--- src/rtl/traffic_pkg.sv ---
// Shared types and default timing for the intersection controller.
package traffic_pkg;

  localparam int unsigned STATE_W          = 3;
  localparam int unsigned CNT_W_DEF        = 8;
  localparam int unsigned MIN_GREEN_T_DEF  = 6;
  localparam int unsigned SIDE_GREEN_T_DEF = 8;
  localparam int unsigned YELLOW_T_DEF     = 1;
  localparam int unsigned ALLRED_T_DEF     = 1;
  localparam int unsigned PED_CLR_T_DEF    = 2;

  // Fixed state codes; state_o exposes them directly.
  typedef enum logic [STATE_W-1:0] {
    MAIN_GREEN  = 3'd0,
    MAIN_YELLOW = 3'd1,
    ALLRED_1    = 3'd2,
    SIDE_GREEN  = 3'd3,
    SIDE_YELLOW = 3'd4,
    ALLRED_2    = 3'd5,
    FLASH       = 3'd6
  } tl_state_t;

  // One road's lamp head.
  typedef struct packed {
    logic g;
    logic y;
    logic r;
  } lamp_t;

  localparam lamp_t LAMP_G   = 3'b100;
  localparam lamp_t LAMP_Y   = 3'b010;
  localparam lamp_t LAMP_R   = 3'b001;
  localparam lamp_t LAMP_OFF = 3'b000;

  // Steady-state lamp decode for one road given its own green/yellow states.
  function automatic lamp_t road_lamp(input tl_state_t st,
                                      input tl_state_t green_st,
                                      input tl_state_t yellow_st);
    lamp_t l;
    if (st == green_st)       l = LAMP_G;
    else if (st == yellow_st) l = LAMP_Y;
    else                      l = LAMP_R;
    return l;
  endfunction

endpackage

--- src/rtl/traffic_intersection_ctrl_phase_timer.sv ---
// Per-phase tick counter: cleared on phase change, saturating, with expiry compare.
module phase_timer #(
  parameter int unsigned CNT_W = 8
) (
  input  logic             clk,
  input  logic             reset,
  input  logic             clr,
  input  logic             tick,
  input  logic [CNT_W-1:0] dur,
  output logic [CNT_W-1:0] tcnt,
  output logic             expired
);

  localparam logic [CNT_W-1:0] CNT_MAX = '1;

  // Count ticks within the current phase; clear has priority, hold at max.
  always_ff @(posedge clk or posedge reset) begin
    if (reset) begin
      tcnt <= '0;
    end else if (clr) begin
      tcnt <= '0;
    end else if (tick && (tcnt != CNT_MAX)) begin
      tcnt <= tcnt + CNT_W'(1);
    end
  end

  // Phase has used its last tick once the count reaches dur-1 (dur is never 0).
  assign expired = (tcnt >= (dur - CNT_W'(1)));

endmodule

--- src/rtl/traffic_intersection_ctrl.sv ---
// Actuated main/side intersection controller with pedestrian walk and night flash.
module traffic_intersection_ctrl
  import traffic_pkg::*;
#(
  parameter int unsigned MIN_GREEN_T  = MIN_GREEN_T_DEF,
  parameter int unsigned SIDE_GREEN_T = SIDE_GREEN_T_DEF,
  parameter int unsigned YELLOW_T     = YELLOW_T_DEF,
  parameter int unsigned ALLRED_T     = ALLRED_T_DEF,
  parameter int unsigned PED_CLR_T    = PED_CLR_T_DEF,
  parameter int unsigned CNT_W        = CNT_W_DEF
) (
  input  logic               clk,
  input  logic               reset,
  input  logic               tick,
  input  logic               side_req,
  input  logic               ped_req,
  input  logic               night_mode,
  output logic               main_g,
  output logic               main_y,
  output logic               main_r,
  output logic               side_g,
  output logic               side_y,
  output logic               side_r,
  output logic               walk,
  output logic               ped_pending,
  output logic [STATE_W-1:0] state_o
);

  localparam int unsigned DUR_MAX = (32'd1 << CNT_W) - 32'd1;

  // Reject parameter sets the timer cannot represent.
  if (CNT_W == 0 || CNT_W > 31) begin : g_bad_cnt_w
    $error("CNT_W must be in 1..31");
  end
  if (MIN_GREEN_T == 0 || MIN_GREEN_T > DUR_MAX) begin : g_bad_min_green
    $error("MIN_GREEN_T out of range");
  end
  if (SIDE_GREEN_T == 0 || SIDE_GREEN_T > DUR_MAX) begin : g_bad_side_green
    $error("SIDE_GREEN_T out of range");
  end
  if (YELLOW_T == 0 || YELLOW_T > DUR_MAX) begin : g_bad_yellow
    $error("YELLOW_T out of range");
  end
  if (ALLRED_T == 0 || ALLRED_T > DUR_MAX) begin : g_bad_allred
    $error("ALLRED_T out of range");
  end
  if (PED_CLR_T == 0 || PED_CLR_T > DUR_MAX) begin : g_bad_ped_clr
    $error("PED_CLR_T out of range");
  end
  if (PED_CLR_T >= SIDE_GREEN_T) begin : g_bad_ped_vs_side
    $error("PED_CLR_T must be less than SIDE_GREEN_T");
  end

  localparam logic [CNT_W-1:0] MIN_GREEN_D  = CNT_W'(MIN_GREEN_T);
  localparam logic [CNT_W-1:0] SIDE_GREEN_D = CNT_W'(SIDE_GREEN_T);
  localparam logic [CNT_W-1:0] YELLOW_D     = CNT_W'(YELLOW_T);
  localparam logic [CNT_W-1:0] ALLRED_D     = CNT_W'(ALLRED_T);
  localparam logic [CNT_W-1:0] WALK_END     = CNT_W'(SIDE_GREEN_T - PED_CLR_T);

  tl_state_t        state;
  tl_state_t        state_nxt;
  logic             state_chg;
  logic             enter_side_green;
  logic [CNT_W-1:0] dur;
  logic [CNT_W-1:0] tcnt;
  logic             expired;
  logic             flash_ph;
  logic             walk_en;
  lamp_t            main_l;
  lamp_t            side_l;

  // Duration of the phase currently being timed.
  always_comb begin
    dur = '1;
    case (state)
      MAIN_GREEN:              dur = MIN_GREEN_D;
      MAIN_YELLOW,
      SIDE_YELLOW:             dur = YELLOW_D;
      ALLRED_1,
      ALLRED_2:                dur = ALLRED_D;
      SIDE_GREEN:              dur = SIDE_GREEN_D;
      default:                 dur = '1;
    endcase
  end

  phase_timer #(
    .CNT_W (CNT_W)
  ) u_timer (
    .clk     (clk),
    .reset   (reset),
    .clr     (state_chg),
    .tick    (tick),
    .dur     (dur),
    .tcnt    (tcnt),
    .expired (expired)
  );

  // Next-state decision; the phase only moves in a tick cycle.
  always_comb begin
    state_nxt = state;
    if (tick) begin
      case (state)
        MAIN_GREEN:  if (expired && (side_req || ped_pending || night_mode)) state_nxt = MAIN_YELLOW;
        MAIN_YELLOW: if (expired) state_nxt = ALLRED_1;
        ALLRED_1:    if (expired) state_nxt = night_mode ? FLASH : SIDE_GREEN;
        SIDE_GREEN:  if (expired) state_nxt = SIDE_YELLOW;
        SIDE_YELLOW: if (expired) state_nxt = ALLRED_2;
        ALLRED_2:    if (expired) state_nxt = night_mode ? FLASH : MAIN_GREEN;
        FLASH:       if (!night_mode) state_nxt = ALLRED_2;
        default:     state_nxt = ALLRED_2;
      endcase
    end
  end

  assign state_chg        = (state_nxt != state);
  assign enter_side_green = state_chg && (state_nxt == SIDE_GREEN);

  // State register, flash phase and pedestrian latches.
  always_ff @(posedge clk or posedge reset) begin
    if (reset) begin
      state       <= ALLRED_2;
      flash_ph    <= 1'b0;
      ped_pending <= 1'b0;
      walk_en     <= 1'b0;
    end else begin
      state <= state_nxt;

      if (state_chg && (state_nxt == FLASH)) begin
        flash_ph <= 1'b1;
      end else if ((state == FLASH) && tick) begin
        flash_ph <= ~flash_ph;
      end

      // A press in the entry cycle is served by this green, so clear wins.
      if (enter_side_green) begin
        ped_pending <= 1'b0;
        walk_en     <= ped_pending | ped_req;
      end else if (ped_req) begin
        ped_pending <= 1'b1;
      end
    end
  end

  // Lamp decode straight from registered state; flash overrides both heads.
  always_comb begin
    main_l = road_lamp(state, MAIN_GREEN, MAIN_YELLOW);
    side_l = road_lamp(state, SIDE_GREEN, SIDE_YELLOW);
    if (state == FLASH) begin
      main_l   = LAMP_OFF;
      main_l.y = flash_ph;
      side_l   = LAMP_OFF;
      side_l.r = flash_ph;
    end
  end

  assign {main_g, main_y, main_r} = main_l;
  assign {side_g, side_y, side_r} = side_l;
  assign walk    = (state == SIDE_GREEN) && walk_en && (tcnt < WALK_END);
  assign state_o = state;

endmodule

--- config.mk ---
export PLATFORM = ihp-sg13g2
export DESIGN_NAME = traffic_intersection_ctrl
export DESIGN_NICKNAME = d
export VERILOG_FILES = /design/src/rtl/traffic_pkg.sv /design/src/rtl/traffic_intersection_ctrl_phase_timer.sv /design/src/rtl/traffic_intersection_ctrl.sv
export SDC_FILE = /design/constraint.sdc
export NUM_CORES = 1
export LEC_CHECK = 0
export BUFFER_PORTS_ARGS = -buffer_cell sg13g2_buf_2
export CAP_MARGIN = 20
export CORE_UTILIZATION = 40
export CTS_CLUSTER_SIZE = 5
export DETAILED_ROUTE_END_ITERATION = 6
export PLACE_DENSITY_LB_ADDON = 0.15
export REMOVE_ABC_BUFFERS = 1
export SYNTH_ARGS = -nofsm -noshare
export SYNTH_HDL_FRONTEND = slang
export SYNTH_SLANG_ARGS = --single-unit
export TNS_END_PERCENT = 30
--- constraint.sdc ---
create_clock -name clk -period 3.2 [get_ports clk]
set_clock_uncertainty 0.15 [all_clocks]
set_input_delay 0.64 -clock clk [delete_from_list [all_inputs] [get_ports clk]]
set_output_delay 0.64 -clock clk [all_outputs]
set_load 0.05 [all_outputs]
--- ihp-sg13g2_excerpts/config.mk ---
# From ihp-sg13g2/config.mk (excerpt)
# A value set with ?= is a default, which the design's own settings replace.
export DONT_USE_CELLS += \
sg13g2_lgcp_1 \
sg13g2_sighold \
sg13g2_slgcp_1 \
sg13g2_dfrbp_2
export CORE_MARGIN ?= 17.5
export PLACE_DENSITY ?= 0.65
export MIN_ROUTING_LAYER    ?= Metal2
export MAX_ROUTING_LAYER    ?= Metal5
--- ihp-sg13g2_excerpts/tech.lef ---
# From ihp-sg13g2/lef/sg13g2_tech.lef (excerpt)
LAYER Metal1
  TYPE ROUTING ;
  DIRECTION HORIZONTAL ;
  PITCH 0.42 ;
  WIDTH 0.16 ;
END Metal1
LAYER Metal2
  TYPE ROUTING ;
  DIRECTION VERTICAL ;
  PITCH 0.48 ;
  WIDTH 0.20 ;
END Metal2
LAYER Metal3
  TYPE ROUTING ;
  DIRECTION HORIZONTAL ;
  PITCH 0.42 ;
  WIDTH 0.20 ;
END Metal3
LAYER Metal4
  TYPE ROUTING ;
  DIRECTION VERTICAL ;
  PITCH 0.48 ;
  WIDTH 0.20 ;
END Metal4
LAYER Metal5
  TYPE ROUTING ;
  DIRECTION HORIZONTAL ;
  PITCH 0.42 ;
  WIDTH 0.20 ;
END Metal5
# From ihp-sg13g2/lef/sg13g2_stdcell.lef (excerpt)
SITE CoreSite
  CLASS CORE ;
  SIZE 0.48 BY 3.78 ;
END CoreSite
--- ihp-sg13g2_excerpts/setRC.tcl ---
# From ihp-sg13g2/setRC.tcl (excerpt)
# Resistance in kohm and capacitance in pF, per um of wire. Final timing uses extracted values instead.
set_layer_rc -layer Metal2 -resistance 2.53519E-03 -capacitance 1.69121E-04
set_layer_rc -layer Metal3 -resistance 1.54329E-03 -capacitance 1.82832E-04
set_layer_rc -layer Metal4 -resistance 6.31424E-04 -capacitance 1.66454E-04
set_layer_rc -layer Metal5 -resistance 6.84051E-04 -capacitance 8.57431E-05
set_wire_rc -signal -resistance 2.07259E-03 -capacitance 1.73072E-04
set_wire_rc -clock -resistance 2.48603E-03 -capacitance 1.44812E-04
--- ihp-sg13g2_excerpts/cells.lib ---
/* Parts of the Liberty data used for synthesis and timing (excerpt, values as in the source).
   Cells: for some kinds of gate, the type with the most total area after synthesis of the first
   run. Some cells of the worst setup path after layout of the first run are included. Delay tables
   are given for some arcs of that path. Other cells, attributes and tables are omitted. */
/* ihp-sg13g2/lib/sg13g2_stdcell_typ_1p20V_25C.lib */
library (sg13g2_stdcell_typ_1p20V_25C) {
  delay_model : table_lookup;
  capacitive_load_unit (1,pf);
  leakage_power_unit : "1pW";
  time_unit : "1ns";
  voltage_unit : "1V";
  input_threshold_pct_fall : 50;
  input_threshold_pct_rise : 50;
  nom_temperature : 25;
  nom_voltage : 1.2;
  output_threshold_pct_fall : 50;
  output_threshold_pct_rise : 50;
  slew_lower_threshold_pct_fall : 20;
  slew_lower_threshold_pct_rise : 20;
  slew_upper_threshold_pct_fall : 80;
  slew_upper_threshold_pct_rise : 80;
  operating_conditions (sg13g2_stdcell_typ_1p20V_25C) {
    process : 1;
    temperature : 25;
    voltage : 1.2;
  }
  lu_table_template (TIMING_DELAY_7x7ds1) {
    variable_1 : input_net_transition;
    variable_2 : total_output_net_capacitance;
  }
  cell (sg13g2_a21oi_1) {
    area : 9.072;
    cell_leakage_power : 114.477;
    pin (Y) {
      direction : "output";
      function : "!((A1*A2)+B1)";
    }
    pin (A1) {
      direction : "input";
      capacitance : 0.00301392;
      rise_capacitance : 0.00298592;
      fall_capacitance : 0.00304192;
    }
    pin (A2) {
      direction : "input";
      capacitance : 0.00304949;
      rise_capacitance : 0.00309582;
      fall_capacitance : 0.00300316;
    }
    pin (B1) {
      direction : "input";
      capacitance : 0.00287829;
      rise_capacitance : 0.0029488;
      fall_capacitance : 0.00280779;
    }
  }
  cell (sg13g2_and2_1) {
    area : 9.072;
    cell_leakage_power : 137.61;
    pin (X) {
      direction : "output";
      function : "(A*B)";
    }
    pin (A) {
      direction : "input";
      capacitance : 0.00254256;
      rise_capacitance : 0.00254437;
      fall_capacitance : 0.00254074;
    }
    pin (B) {
      direction : "input";
      capacitance : 0.00253612;
      rise_capacitance : 0.0025895;
      fall_capacitance : 0.00248274;
    }
  }
  cell (sg13g2_buf_1) {
    area : 7.2576;
    pin (X) {
      direction : "output";
      function : "A";
      timing () {
        related_pin : "A";
        timing_sense : positive_unate;
        timing_type : combinational;
        cell_rise (TIMING_DELAY_7x7ds1) {
          index_1 ("0.0186, 0.0966, 0.174, 0.3294, 0.6408, 1.263, 2.5074");
          index_2 ("0.001, 0.0234, 0.039, 0.0648, 0.108, 0.18, 0.3");
          values ( \
            "0.0497009, 0.115315, 0.158891, 0.230819, 0.350969, 0.551218, 0.884669", \
            "0.0829743, 0.149228, 0.192875, 0.26469, 0.385024, 0.585176, 0.91895", \
            "0.103788, 0.170779, 0.214343, 0.286279, 0.406452, 0.606907, 0.940268", \
            "0.132908, 0.202704, 0.246186, 0.317797, 0.437829, 0.63809, 0.971759", \
            "0.172056, 0.249008, 0.292117, 0.363637, 0.483223, 0.683356, 1.01661", \
            "0.224761, 0.315172, 0.358203, 0.429152, 0.5489, 0.747993, 1.08054", \
            "0.295565, 0.406667, 0.45348, 0.525325, 0.64542, 0.845755, 1.1786" \
          );
        }
      }
    }
    pin (A) {
      direction : "input";
      capacitance : 0.00226339;
      rise_capacitance : 0.00229273;
      fall_capacitance : 0.00223405;
    }
  }
  cell (sg13g2_dfrbpq_1) {
    area : 48.9888;
    cell_leakage_power : 510.516;
    pin (Q) {
      direction : "output";
      function : "IQ";
      timing () {
        related_pin : "CLK";
        timing_sense : non_unate;
        timing_type : rising_edge;
        cell_rise (TIMING_DELAY_7x7ds1) {
          index_1 ("0.0186, 0.0966, 0.174, 0.3294, 0.6408, 1.263, 2.5074");
          index_2 ("0.001, 0.0234, 0.039, 0.0648, 0.108, 0.18, 0.3");
          values ( \
            "0.156312, 0.221556, 0.264872, 0.336742, 0.456284, 0.655461, 0.98727", \
            "0.193883, 0.259702, 0.303134, 0.374646, 0.494267, 0.693571, 1.02603", \
            "0.219552, 0.28525, 0.328671, 0.400172, 0.519756, 0.718981, 1.05283", \
            "0.258003, 0.323679, 0.367198, 0.438686, 0.558207, 0.75734, 1.0894", \
            "0.313349, 0.378983, 0.422406, 0.494019, 0.613563, 0.812697, 1.14462", \
            "0.389671, 0.455303, 0.498808, 0.570266, 0.689911, 0.889149, 1.22102", \
            "0.492522, 0.55849, 0.601935, 0.673454, 0.793027, 0.992345, 1.32417" \
          );
        }
      }
    }
    pin (CLK) {
      direction : "input";
      capacitance : 0.00276968;
      rise_capacitance : 0.00296935;
      fall_capacitance : 0.00253673;
    }
    pin (D) {
      direction : "input";
      capacitance : 0.00141962;
      rise_capacitance : 0.00140953;
      fall_capacitance : 0.00142972;
    }
    pin (RESET_B) {
      direction : "input";
      capacitance : 0.00508666;
      rise_capacitance : 0.00509659;
      fall_capacitance : 0.00507838;
    }
    ff (IQ,IQN) {
      clear : "RESET_B'";
      clocked_on : "CLK";
      next_state : "D";
    }
  }
  cell (sg13g2_nand2_1) {
    area : 7.2576;
    cell_leakage_power : 81.2456;
    pin (Y) {
      direction : "output";
      function : "!(A*B)";
    }
    pin (A) {
      direction : "input";
      capacitance : 0.00288593;
      rise_capacitance : 0.00292764;
      fall_capacitance : 0.00284422;
    }
    pin (B) {
      direction : "input";
      capacitance : 0.00297812;
      rise_capacitance : 0.00309603;
      fall_capacitance : 0.0028602;
    }
  }
  cell (sg13g2_nand3_1) {
    area : 9.072;
    pin (Y) {
      direction : "output";
      function : "!(A*B*C)";
      timing () {
        related_pin : "C";
        timing_sense : negative_unate;
        timing_type : combinational;
        cell_fall (TIMING_DELAY_7x7ds1) {
          index_1 ("0.0186, 0.0966, 0.174, 0.3294, 0.6408, 1.263, 2.5074");
          index_2 ("0.001, 0.0234, 0.039, 0.0648, 0.108, 0.18, 0.3");
          values ( \
            "0.0571511, 0.192513, 0.285443, 0.439264, 0.696317, 1.12471, 1.839", \
            "0.0828929, 0.223763, 0.317191, 0.471129, 0.728545, 1.15743, 1.87152", \
            "0.099889, 0.250183, 0.344842, 0.499122, 0.756678, 1.18554, 1.8998", \
            "0.123249, 0.295429, 0.395541, 0.55316, 0.811579, 1.24064, 1.95658", \
            "0.153729, 0.37037, 0.482429, 0.65214, 0.919915, 1.35218, 2.06685", \
            "0.191117, 0.4857, 0.621321, 0.817591, 1.11162, 1.56554, 2.29138", \
            "0.248953, 0.650458, 0.832689, 1.07665, 1.42319, 1.93123, 2.70611" \
          );
        }
      }
    }
    pin (A) {
      direction : "input";
      capacitance : 0.00287977;
      rise_capacitance : 0.00291574;
      fall_capacitance : 0.0028438;
    }
    pin (B) {
      direction : "input";
      capacitance : 0.00300949;
      rise_capacitance : 0.00311491;
      fall_capacitance : 0.00290407;
    }
    pin (C) {
      direction : "input";
      capacitance : 0.00297917;
      rise_capacitance : 0.00310025;
      fall_capacitance : 0.00285809;
    }
  }
  cell (sg13g2_nor2_1) {
    area : 7.2576;
    cell_leakage_power : 82.9235;
    pin (Y) {
      direction : "output";
      function : "!(A+B)";
    }
    pin (A) {
      direction : "input";
      capacitance : 0.00304068;
      rise_capacitance : 0.00301218;
      fall_capacitance : 0.00306918;
    }
    pin (B) {
      direction : "input";
      capacitance : 0.00291906;
      rise_capacitance : 0.00299277;
      fall_capacitance : 0.00284534;
    }
  }
}
Use of the excerpt's cells after synthesis of the first run
{"cell": "dfrbpq_1", "n": 14, "total_area_um2": 685.8}
{"cell": "nand2_1", "n": 15, "total_area_um2": 108.9}
{"cell": "a21oi_1", "n": 11, "total_area_um2": 99.8}
{"cell": "nor2_1", "n": 12, "total_area_um2": 87.1}
{"cell": "nand3_1", "n": 9, "total_area_um2": 81.6}
{"cell": "and2_1", "n": 8, "total_area_um2": 72.6}
{"cell": "buf_1", "n": 3, "total_area_um2": 21.8}
{"cell": "types not in the excerpt (20)", "n": 64, "total_area_um2": 700.3}
{"cell": "total", "n": 136, "total_area_um2": 1857.9}

Slew, load and delay along the final worst setup path of the first run
With extracted wires. A load is pins plus wire; the timer also models wire resistance, so a delay can differ from the table's value at that load.
{"block": "layout_launch", "path_type": "reg2out", "launch_clock_arrival_ns": 0.1686}
{"cell": "dfrbpq_1", "pins": "CLK->Q", "edges": "rise->rise", "input_wire_delay_ns": 0.0000, "input_transition_ns": 0.0711, "fanout": 8, "load_cap_pF": 0.0377, "cell_delay_ns": 0.2866, "out_arrival_ns": 0.4552}
{"cell": "buf_1", "pins": "A->X", "edges": "rise->rise", "input_wire_delay_ns": 0.0007, "input_transition_ns": 0.1580, "fanout": 8, "load_cap_pF": 0.0338, "cell_delay_ns": 0.1951, "out_arrival_ns": 0.6510}
{"cell": "nor2b_1", "pins": "B_N->Y", "edges": "rise->rise", "input_wire_delay_ns": 0.0004, "input_transition_ns": 0.1436, "fanout": 5, "load_cap_pF": 0.0223, "cell_delay_ns": 0.2437, "out_arrival_ns": 0.8950}
{"cell": "nand3_1", "pins": "C->Y", "edges": "rise->fall", "input_wire_delay_ns": 0.0003, "input_transition_ns": 0.2004, "fanout": 1, "load_cap_pF": 0.0041, "cell_delay_ns": 0.1254, "out_arrival_ns": 1.0207}
{"cell": "nand2_1", "pins": "A->Y", "edges": "fall->rise", "input_wire_delay_ns": 0.0000, "input_transition_ns": 0.0718, "fanout": 1, "load_cap_pF": 0.0036, "cell_delay_ns": 0.0461, "out_arrival_ns": 1.0669}
{"cell": "buf_2", "pins": "A->X", "edges": "rise->rise", "input_wire_delay_ns": 0.0000, "input_transition_ns": 0.0350, "fanout": 1, "load_cap_pF": 0.0526, "cell_delay_ns": 0.1420, "out_arrival_ns": 1.2088}
{"block": "layout_capture", "arrival_time_ns": 1.2096, "t_required_ns": 2.4100, "slack_ns": 1.2004}

==> results.py, run 1 <==
metrics = {
    "power": {
        "vdd_drop_max_mv": 2.97,
        "leakage_nw": 150,
        "power.switching_w": 0.000368,
        "p_int_w": 0.000459,
        "p_comb_share_pct": 53.4,
        "seqPwrFrac_pct": 40.2,
        "p_per_area_nw_per_um2": 409,
        "p_clk_share_pct": 6.4,
        "power_w": 0.000827,
        "switching_share_pct": 44.5,
    },
    "critical_path": {
        "cp_max_fo": 8,
        "cp-start-kind": "flip-flop",
        "critPathTopFamily": "simple AND/OR/NAND/NOR gates",
        "crit_chain": "buf_1, nor2b_1, nand3_1, nand2_1, buf_2",
        "cp_num_buf_inv": 2,
        "endpoint_kind": "output pin",
        "required_ps": 2410,
        "slowest_stage": "dfrbpq_1",
        "cp.arrival_ps": 1210,
        "critical-path-max-stage-delay_ps": 290,
        "worstSetupPathType": "reg2out",
    },
    "yosys": {
        "syn_avg_cell_area_um2": 13.7,
        "synth-compound-area-share_pct": 15.1,
        "ys_ff_latch": 14,
        "synthSimpleGateAreaFrac_pct": 38.1,
        "seq_area_frac_synth_pct": 36.9,
        "synth.mux.area_fraction_pct": 0.977,
        "ys_types": 27,
        "synthXorXnorAreaFrac_pct": 4.69,
        "synth_area_leaders": "dfrbpq_1 37%, nand2_1 5.9%, a21oi_1 5.4%",
        "synthCells": 136,
        "synth_area_um2": 1860,
        "synth_warnings": 1,
        "synth_comb_area_leader": "simple AND/OR/NAND/NOR gates",
        "synth_top_area_share_pct": 36.9,
        "synth_top_area_cell": "dfrbpq_1",
    },
    "floorplan": {
        "initial_core_util_pct": 42.7,
        "die_h_um": 103,
        "io_pins": 17,
        "core_um2": 4350,
        "taps": 0,
        "die-area_um2": 10600,
        "placementRows": 17,
        "die_w_um": 103,
    },
    "layout": {
        "fin_area_um2": 2020,
        "multi_input_area_um2": 1090,
        "antenna_cells": 0,
        "synthToLayoutAreaGrowth_pct": 8.79,
        "fill_cells": 274,
        "final-seq-area_um2": 686,
        "nNetsFinal": 163,
        "drive_gt1_share_pct": 12.9,
    },
    "job": {
        "maxCapViolations": 0,
    },
    "clock_network": {
        "tritoncts": "done",
        "cts_buffers": 3,
        "insertion_delay_ps": 170,
        "htreeDepth": 1,
        "cts_setup_buffers": 0,
        "cts_sinks": 14,
        "clock_path_buffers": 2,
        "cts_resized": 0,
        "root_buffer": "buf_2",
        "hold_buffers": 0,
        "clk_pin_slew_ps": 80,
    },
    "timing": {
        "worst_pin_slew_ps": 258,
        "setup_tns_ps": 0,
        "slew_headroom_pct": 89.7,
        "fin_crit_sh_pct": 62.5,
        "hold_violations": 0,
        "fanout_violations": 0,
        "slew_viol_final": 0,
        "fmax_ghz": 0.500,
        "finalCriticalPeriod_ps": 2000,
        "rsz0062_at_grt": "false",
        "setup_viol": 0,
        "holdWs_ps": 184,
    },
    "route": {
        "antenna_left": 0,
        "vias_per_cell": 6.68,
        "drt_iter0_drc": 76,
        "wl_mm": 3.67,
        "num_vias": 1036,
        "dr.pass1.iters": 4,
        "drc": 0,
        "wl_per_cell_um": 23.7,
    },
    "placement": {
        "place.gp.congestion": 0.475,
        "port-buffer-count": 16,
        "place_area_um2": 1990,
        "dp_hpwl_mm": 2.90,
    },
    "grt": {
        "antenna_found_initial": 0,
        "grtUsageTotal_pct": 5.07,
        "grt_pass1_vias": 1014,
        "grt_start_max_net_pins": 9,
        "grt_pass1_wl_mm": 6.19,
        "grt_overflow": 0,
    },
    "outcome": {
        "status": "complete, no violations",
    },
    "worst_hold_path": {
        "hp-class": "reg2reg",
    },
}
flip-flops by register name (all words and copies together), names as in the netlist:
signal        count
ped_pending       1
walk_en           1
u_timer.tcnt      8
state_o           3
flash_ph          1
power groups by stage:
stage / clock network (W) / registers, W / logic (W)
6_report: 0.0000526 / 0.000333 / 0.000441
5_1_grt: 0.0000600 / 0.000337 / 0.000481
4_1_cts: 0.0000544 / 0.000332 / 0.000438
3_5_place_dp: 0 / 0.000337 / 0.000436
3_3_place_gp: 0 / 0.000338 / 0.000440
2_1_floorplan: 0 / 0.000353 / 0.000298
worst paths after layout:
check | from | endpoint | slack [ps] | depth (start not counted)
max in group asynchronous | reset | flash_ph | 1940 | 3
max reg2reg | state_o[0] | u_timer.tcnt[2] | 1420 | 7
min reg2reg | walk_en | walk_en | 180 | 1
max | state_o[0] | main_y | 1200 | 5
min | walk_en | walk_en | 180 | 1
min in group asynchronous | reset | ped_pending | 660 | 2
cell usage in the layout, fill, tap and decap left out, drive strengths merged:
master and instances:
a21o 6, a21oi 11, a221oi 2, a22oi 2
and2 8, and3 3, and4 3, buf 24
dfrbpq 14, inv 6, mux2 1, nand2 15
nand2b 2, nand3 9, nand3b 2, nand4 6
nor2 12, nor2b 3, nor3 2, nor4 6
o21ai 6, or2 6, xnor2 3, xor2 3
synth_stat cells:
cell and count:
mux2_1 1, or2_1 6, nor3_1 2, a221oi_1 2, and4_2 1, nor2_1 12
nand2_1 15, and2_1 8, o21ai_1 6, inv_1 6, and3_1 3, nand2b_1 2
buf_4 1, a22oi_1 2, nand3_1 9, nand4_1 6, xnor2_1 3, nor4_1 6
nand3b_1 2, xor2_1 3, nor2b_1 3, and4_1 2, buf_1 3, buf_2 1
a21o_1 6, dfrbpq_1 14, a21oi_1 11
per-stage QoR:
| stage | setup WS (ps) | utilization, % | instances |
|---|---|---|---|
| after global placement | 1380 | 45.8 | 152 |
| after floorplan | 1130 | - | 131 |
| after global routing | 1100 | 46.5 | 155 |
| after detailed placement | 1340 | 45.8 | 152 |
| after CTS | 1210 | 46.5 | 155 |
| final | 1200 | 46.5 | 155 |
routing by layer:
metal | GRT usage (%) | wire length (um)
Metal2 | 12.2 | 1890
Metal5 | 0 | 0
Metal4 | 0 | 77
Metal3 | 8.52 | 1710
kinds of logic after synthesis:
family,Yosys count
buf+inv,11
mux,1
simple gates,77
xor+xnor,6
flops,14
compound gates,27
final cells by class:
class	instances	area share, %
repair buffers	21	8.98
inverters	6	1.62
clock buffers	3	1.35
flip-flops and latches	14	33.9
multi-input cells	111	54.1
Power figures use the tool's default switching activity.
==> inputs of run 2 (changes only) <==
Settings changed: ABC_AREA set to 1.
Clock period 3.2 ns to 2.06 ns, I/O delays scaled along.
==> results.py, run 2 <==
metrics = {
    "outcome": {
        "status": "complete, no violations",
    },
    "critical_path": {
        "crit_path_end": "side_r",
        "reg2reg_slack_ps": 320,
        "timing.rr.start": "state_o[0]",
        "cp-start-kind": "flip-flop",
        "crit_chain": "nand2_1, buf_1, nor2_1, nand2_1, o21ai_1, buf_2",
        "critical-path-max-stage-delay_ps": 290,
        "startpoint": "state_o[1]",
        "r2r-end": "flash_ph",
        "slowest_stage": "dfrbpq_1",
        "critPathTopFamily": "simple AND/OR/NAND/NOR gates",
        "cpMostUsedCell": "nand2_1",
        "cp.arrival_ps": 1190,
        "required_ps": 1500,
        "rr_worst_depth": 16,
        "worstSetupPathType": "reg2out",
        "cp_max_fo": 6,
        "endpoint_kind": "output pin",
        "cp_num_buf_inv": 2,
        "crit_cells": 6,
    },
    "worst_hold_path": {
        "min_from": "walk_en",
        "hp-class": "reg2reg",
    },
    "layout": {
        "largest_reg_flops": 8,
        "top_register": "u_timer.tcnt",
        "drive_gt1_share_pct": 25.6,
        "layout_commonest_cell": "nand2_1",
        "fin_area_um2": 2060,
        "fill_cells": 288,
        "synthToLayoutAreaGrowth_pct": 9.89,
        "layout.cells.non_filler": 172,
        "nNetsFinal": 180,
        "final-seq-area_um2": 686,
        "layout_common_cells": "28 x nand2_1, 19 x inv_1, 19 x buf_2",
        "antenna_cells": 0,
        "multi_input_area_um2": 992,
    },
    "grt": {
        "grt_pass1_vias": 1010,
        "grt_use_metal4_pct": 0,
        "grt_util_metal2_pct": 12.4,
        "grt_start_max_net_pins": 9,
        "grtUsageTotal_pct": 4.81,
        "busiest_layer": "Metal2",
        "grt_overflow": 0,
        "grt_pass1_wl_mm": 5.85,
        "antenna_found_initial": 0,
        "use_metal3_pct": 7.44,
    },
    "floorplan": {
        "taps": 0,
        "core_um2": 4350,
        "placementRows": 17,
        "die-area_um2": 10700,
        "io_pins": 17,
        "initial_core_util_pct": 43.0,
        "die_h_um": 103,
        "die_w_um": 103,
    },
    "timing": {
        "fmax_ghz": 0.570,
        "worst_pin_slew_ps": 242,
        "fin_crit_sh_pct": 85.2,
        "slew_viol_final": 0,
        "rsz0062_at_grt": "false",
        "hold_violations": 0,
        "setup_tns_ps": 0,
        "fanout_violations": 0,
        "slew_headroom_pct": 90.4,
        "setup_viol": 0,
        "fin_ws_ps": 306,
        "finalCriticalPeriod_ps": 1750,
    },
    "power": {
        "leakage_nw": 148,
        "vdd_drop_max_mv": 8.06,
        "p_per_area_nw_per_um2": 668,
    },
    "yosys": {
        "ys_types": 25,
        "synth_top_area_share_pct": 36.7,
        "seq_area_frac_synth_pct": 36.7,
        "synth_top_area_cell": "dfrbpq_1",
        "yosys-top-cells-count": "28 x nand2_1, 19 x inv_1, 15 x nor2_1, 14 x dfrbpq_1, 13 x nand2_2",
        "synthCells": 146,
        "synth_flop_cell": "dfrbpq_1",
        "synth_warnings": 1,
        "synth_area_leaders": "dfrbpq_1 37%, nand2_1 11%, nand2_2 7.6%",
        "synth_area_um2": 1870,
        "syn_avg_cell_area_um2": 12.8,
        "post-synth-top-count-cell": "nand2_1",
        "ys_ff_latch": 14,
    },
    "placement": {
        "port-buffer-count": 16,
        "place_area_um2": 2000,
        "dp_hpwl_mm": 2.84,
        "placedCellCount": 166,
        "place.gp.congestion": 0.457,
        "pre_cts_ws_ps": 202,
    },
    "clock_network": {
        "root_buffer": "buf_2",
        "tritoncts": "done",
        "cts_resized": 0,
        "clock_path_buffers": 2,
        "cts_buffers": 3,
        "clk_pin_slew_ps": 80,
        "cts_sinks": 14,
        "htreeDepth": 1,
        "hold_buffers": 0,
        "insertion_delay_ps": 180,
    },
    "route": {
        "wl_metal3_mm": 1.49,
        "wl_metal2_mm": 1.93,
        "vias_per_cell": 5.72,
        "drc": 0,
        "antenna_left": 0,
        "wl_mm": 3.50,
        "num_vias": 984,
        "wl_metal4_um": 77,
        "dr.pass1.iters": 4,
        "drt_iter0_drc": 52,
        "wl_per_cell_um": 20.3,
    },
    "job": {
        "maxCapViolations": 0,
    },
}
run 2: cell types whose count changed after synthesis, moves of 5 or more:
cell	before	now
or2_1	6	0
nand2_1	15	28
nor2_2	0	6
inv_1	6	19
o21ai_1	6	11
a21o_1	6	0
and2_1	8	2
a21oi_1	11	4
nor4_1	6	0
nand4_1	6	1
nand2_2	0	13
run 2: final cells by class:
cell class / count / area share [%]
repair buffers: 25 / 10.6
multi-input cells: 108 / 48.3
flip-flops and latches: 14 / 33.4
clock buffers: 3 / 1.32
inverters: 22 / 6.44
run 2: logic make-up after synthesis:
logic type                after synthesis  synth area share, %
and+or+nand+nor                        84                 39.2
buffers and inverters                  24                 10.3
AOI/OAI and AO/OA                      18                 9.21
DFF                                    14                 36.7
xor gates and xnor gates                6                 4.66
run 2: what timing repair did:
action | 4_1_cts | 5_1_grt
setup endpoints to repair | 0 | 1
setup buffers | 0 | 3
endpoints found under the hold margin | 0 | 0
run 2: metal layers:
| layer | share of wire (%) | vias to the layer above |
|---|---|---|
| Metal1 | - | 522 |
| Metal2 | 55 | 449 |
| Metal3 | 43 | 13 |
| Metal4 | 2.2 | 0 |
| Metal5 | 0 | - |
run 2: metrics by stage:
step / hold slack, ps / utilization (%) / total power [W]
after floorplan: 114 / - / 0.00106
after global placement: 157 / 46.0 / 0.00126
after detailed placement: 162 / 46.0 / 0.00126
after CTS: 184 / 46.6 / 0.00134
after global routing: 204 / 47.3 / 0.00147
final: 182 / 47.3 / 0.00137
run 2: power by group:
group          internal, W  switching (W)
combinational     0.000260       0.000518
sequential        0.000457      0.0000551
clock            0.0000294      0.0000542
total             0.000746       0.000627
run 2: worst min path at each step:
stage,end,slack [ps],depth (start not counted)
global placement,walk_en,160,2
detailed placement,walk_en,160,2
CTS,walk_en,180,2
global route,walk_en,200,2
finish,walk_en,180,2
floorplan,walk_en,110,2
run 2: tightest hold or removal path: stages (launching register included):
cell and delay [ps]:
dfrbpq_1 220, nand2_1 50, nand2_1 40
==> inputs of run 3 (changes only) <==
Settings changed: CORE_UTILIZATION 40 to 25.
==> results.py, run 3 (synthesized netlist as in run 2, its figures left out) <==
metrics = {
    "floorplan": {
        "die_w_um": 122,
        "initial_core_util_pct": 26.2,
        "die_h_um": 122,
        "die-area_um2": 14800,
        "taps": 0,
        "placementRows": 22,
        "core_um2": 7150,
        "io_pins": 17,
    },
    "critical_path": {
        "required_ps": 1960,
        "worstSetupPathType": "reg2reg",
        "reg2reg_slack_ps": 260,
        "rr_worst_depth": 14,
        "cp-start-kind": "flip-flop",
        "cp_max_fo": 7,
        "startpoint": "state_o[0]",
        "cpMostUsedCell": "nand2_2",
        "endpoint_kind": "flip-flop",
        "critical-path-max-stage-delay_ps": 260,
        "slowest_stage": "dfrbpq_1",
        "r2r-end": "u_timer.tcnt[2]",
        "cp.arrival_ps": 1700,
        "timing.rr.start": "state_o[0]",
        "crit_chain": "inv_2, nor2_1, nor2_2, nand2_2, nand2_2, nand3_1, a21oi_2, nand2_2, nand2_2, nand2_1, nand2_1, nand3_1, buf_1, nor3_1",
    },
    "clock_network": {
        "clock_path_buffers": 2,
        "cts_buffers": 3,
        "htreeDepth": 1,
        "root_buffer": "buf_4",
        "insertion_delay_ps": 170,
        "tritoncts": "done",
        "clk_pin_slew_ps": 50,
        "cts_resized": 0,
        "cts_sinks": 14,
        "hold_buffers": 0,
        "cts_setup_buffers": 0,
    },
    "power": {
        "p_clk_share_pct": 7.9,
        "switching_share_pct": 45.2,
        "vdd_drop_max_mv": 2.90,
        "p_int_w": 0.000748,
        "seqPwrFrac_pct": 37.6,
        "power.switching_w": 0.000618,
        "p_comb_share_pct": 54.5,
        "p_per_area_nw_per_um2": 666,
        "leakage_nw": 320,
    },
    "timing": {
        "slew_headroom_pct": 89.6,
        "hold_violations": 0,
        "slew_viol_final": 0,
        "fin_crit_sh_pct": 87.5,
        "setup_tns_ps": 0,
        "fanout_violations": 0,
        "fmax_ghz": 0.555,
        "worst_pin_slew_ps": 261,
        "setup_viol": 0,
        "holdWs_ps": 159,
        "finalCriticalPeriod_ps": 1800,
        "rsz0062_at_grt": "false",
    },
    "grt": {
        "grt_start_max_net_pins": 8,
        "antenna_found_initial": 0,
        "grt_pass1_wl_mm": 5.93,
        "grtUsageTotal_pct": 3.66,
        "grt_pass1_vias": 996,
        "grt_overflow": 0,
    },
    "route": {
        "wl_metal4_um": 45,
        "topRoutingLayerUsed": "Metal4",
        "num_vias": 934,
        "drt_iter0_drc": 26,
        "vias_per_cell": 5.49,
        "wl_metal2_mm": 1.96,
        "dr.pass1.iters": 4,
        "drc": 0,
        "wl_mm": 3.73,
        "wl_metal3_mm": 1.72,
        "wl_per_cell_um": 22.0,
        "antenna_left": 0,
    },
    "outcome": {
        "status": "complete, no violations",
    },
    "worst_hold_path": {
        "hp-class": "reg2reg",
        "min_path_cells": 2,
        "holdPathEnd": "walk_en",
        "min_from": "walk_en",
    },
    "placement": {
        "dp_hpwl_mm": 3.15,
        "place.gp.congestion": 0.452,
        "port-buffer-count": 16,
        "placedCellCount": 167,
    },
    "layout": {
        "layout_commonest_cell": "nand2_1",
        "synthToLayoutAreaGrowth_pct": 9.60,
        "largest_reg_flops": 8,
        "antenna_cells": 0,
        "drive_gt1_share_pct": 25.3,
        "layout.cells.non_filler": 170,
        "nNetsFinal": 178,
        "top_register": "u_timer.tcnt",
        "layout_common_cells": "28 x nand2_1, 19 x inv_1, 16 x buf_2",
    },
    "job": {
        "maxCapViolations": 0,
    },
}
run 3: power groups by stage:
stage | logic (W) | registers [W] | clock network [W]
6_report | 0.000744 | 0.000513 | 0.000108
5_1_grt | 0.000820 | 0.000524 | 0.000122
4_1_cts | 0.000760 | 0.000515 | 0.000114
3_5_place_dp | 0.000757 | 0.000520 | 0
3_3_place_gp | 0.000754 | 0.000521 | 0
2_1_floorplan | 0.000524 | 0.000539 | 0
run 3: cell type report:
type / instances / area, um^2
flip-flops and latches: 14 / 686
repair buffers: 23 / 196
clock buffers: 3 / 43.5
multi-input cells: 108 / 992
fillers: 518 / 5090
inverters: 22 / 132
run 3: worst max-delay path by stage:
| stage | depth (start not counted) | endpoint | slack (ps) |
|---|---|---|---|
| floorplan | 16 | u_timer.tcnt[0] | 100 |
| global placement | 14 | u_timer.tcnt[5] | 210 |
| detailed placement | 14 | u_timer.tcnt[5] | 190 |
| CTS | 15 | u_timer.tcnt[5] | 230 |
| global route | 14 | u_timer.tcnt[2] | 5 |
| finish | 14 | u_timer.tcnt[2] | 260 |
run 3: critical path, delay by kind of cell (launching register included):
kind            cells  cell delay [ps]
compound gates      1              110
flops               1              260
buf+inv             2              240
simple gates       11              910
run 3: metal layers:
metal	vias up	GRT usage (%)
Metal1	519	-
Metal4	0	0
Metal2	406	8.79
Metal3	9	6.15
Metal5	-	0
run 3: through the flow:
step	power, W	utilization, %	setup slack, ps	instance area (um^2)
floorplan	0.00106	-	96.4	1810
global placement	0.00127	28.1	208	2010
detailed placement	0.00128	28.1	186	2010
CTS	0.00139	28.7	227	2050
global route	0.00147	28.7	4.70	2050
finish	0.00137	28.7	257	2050
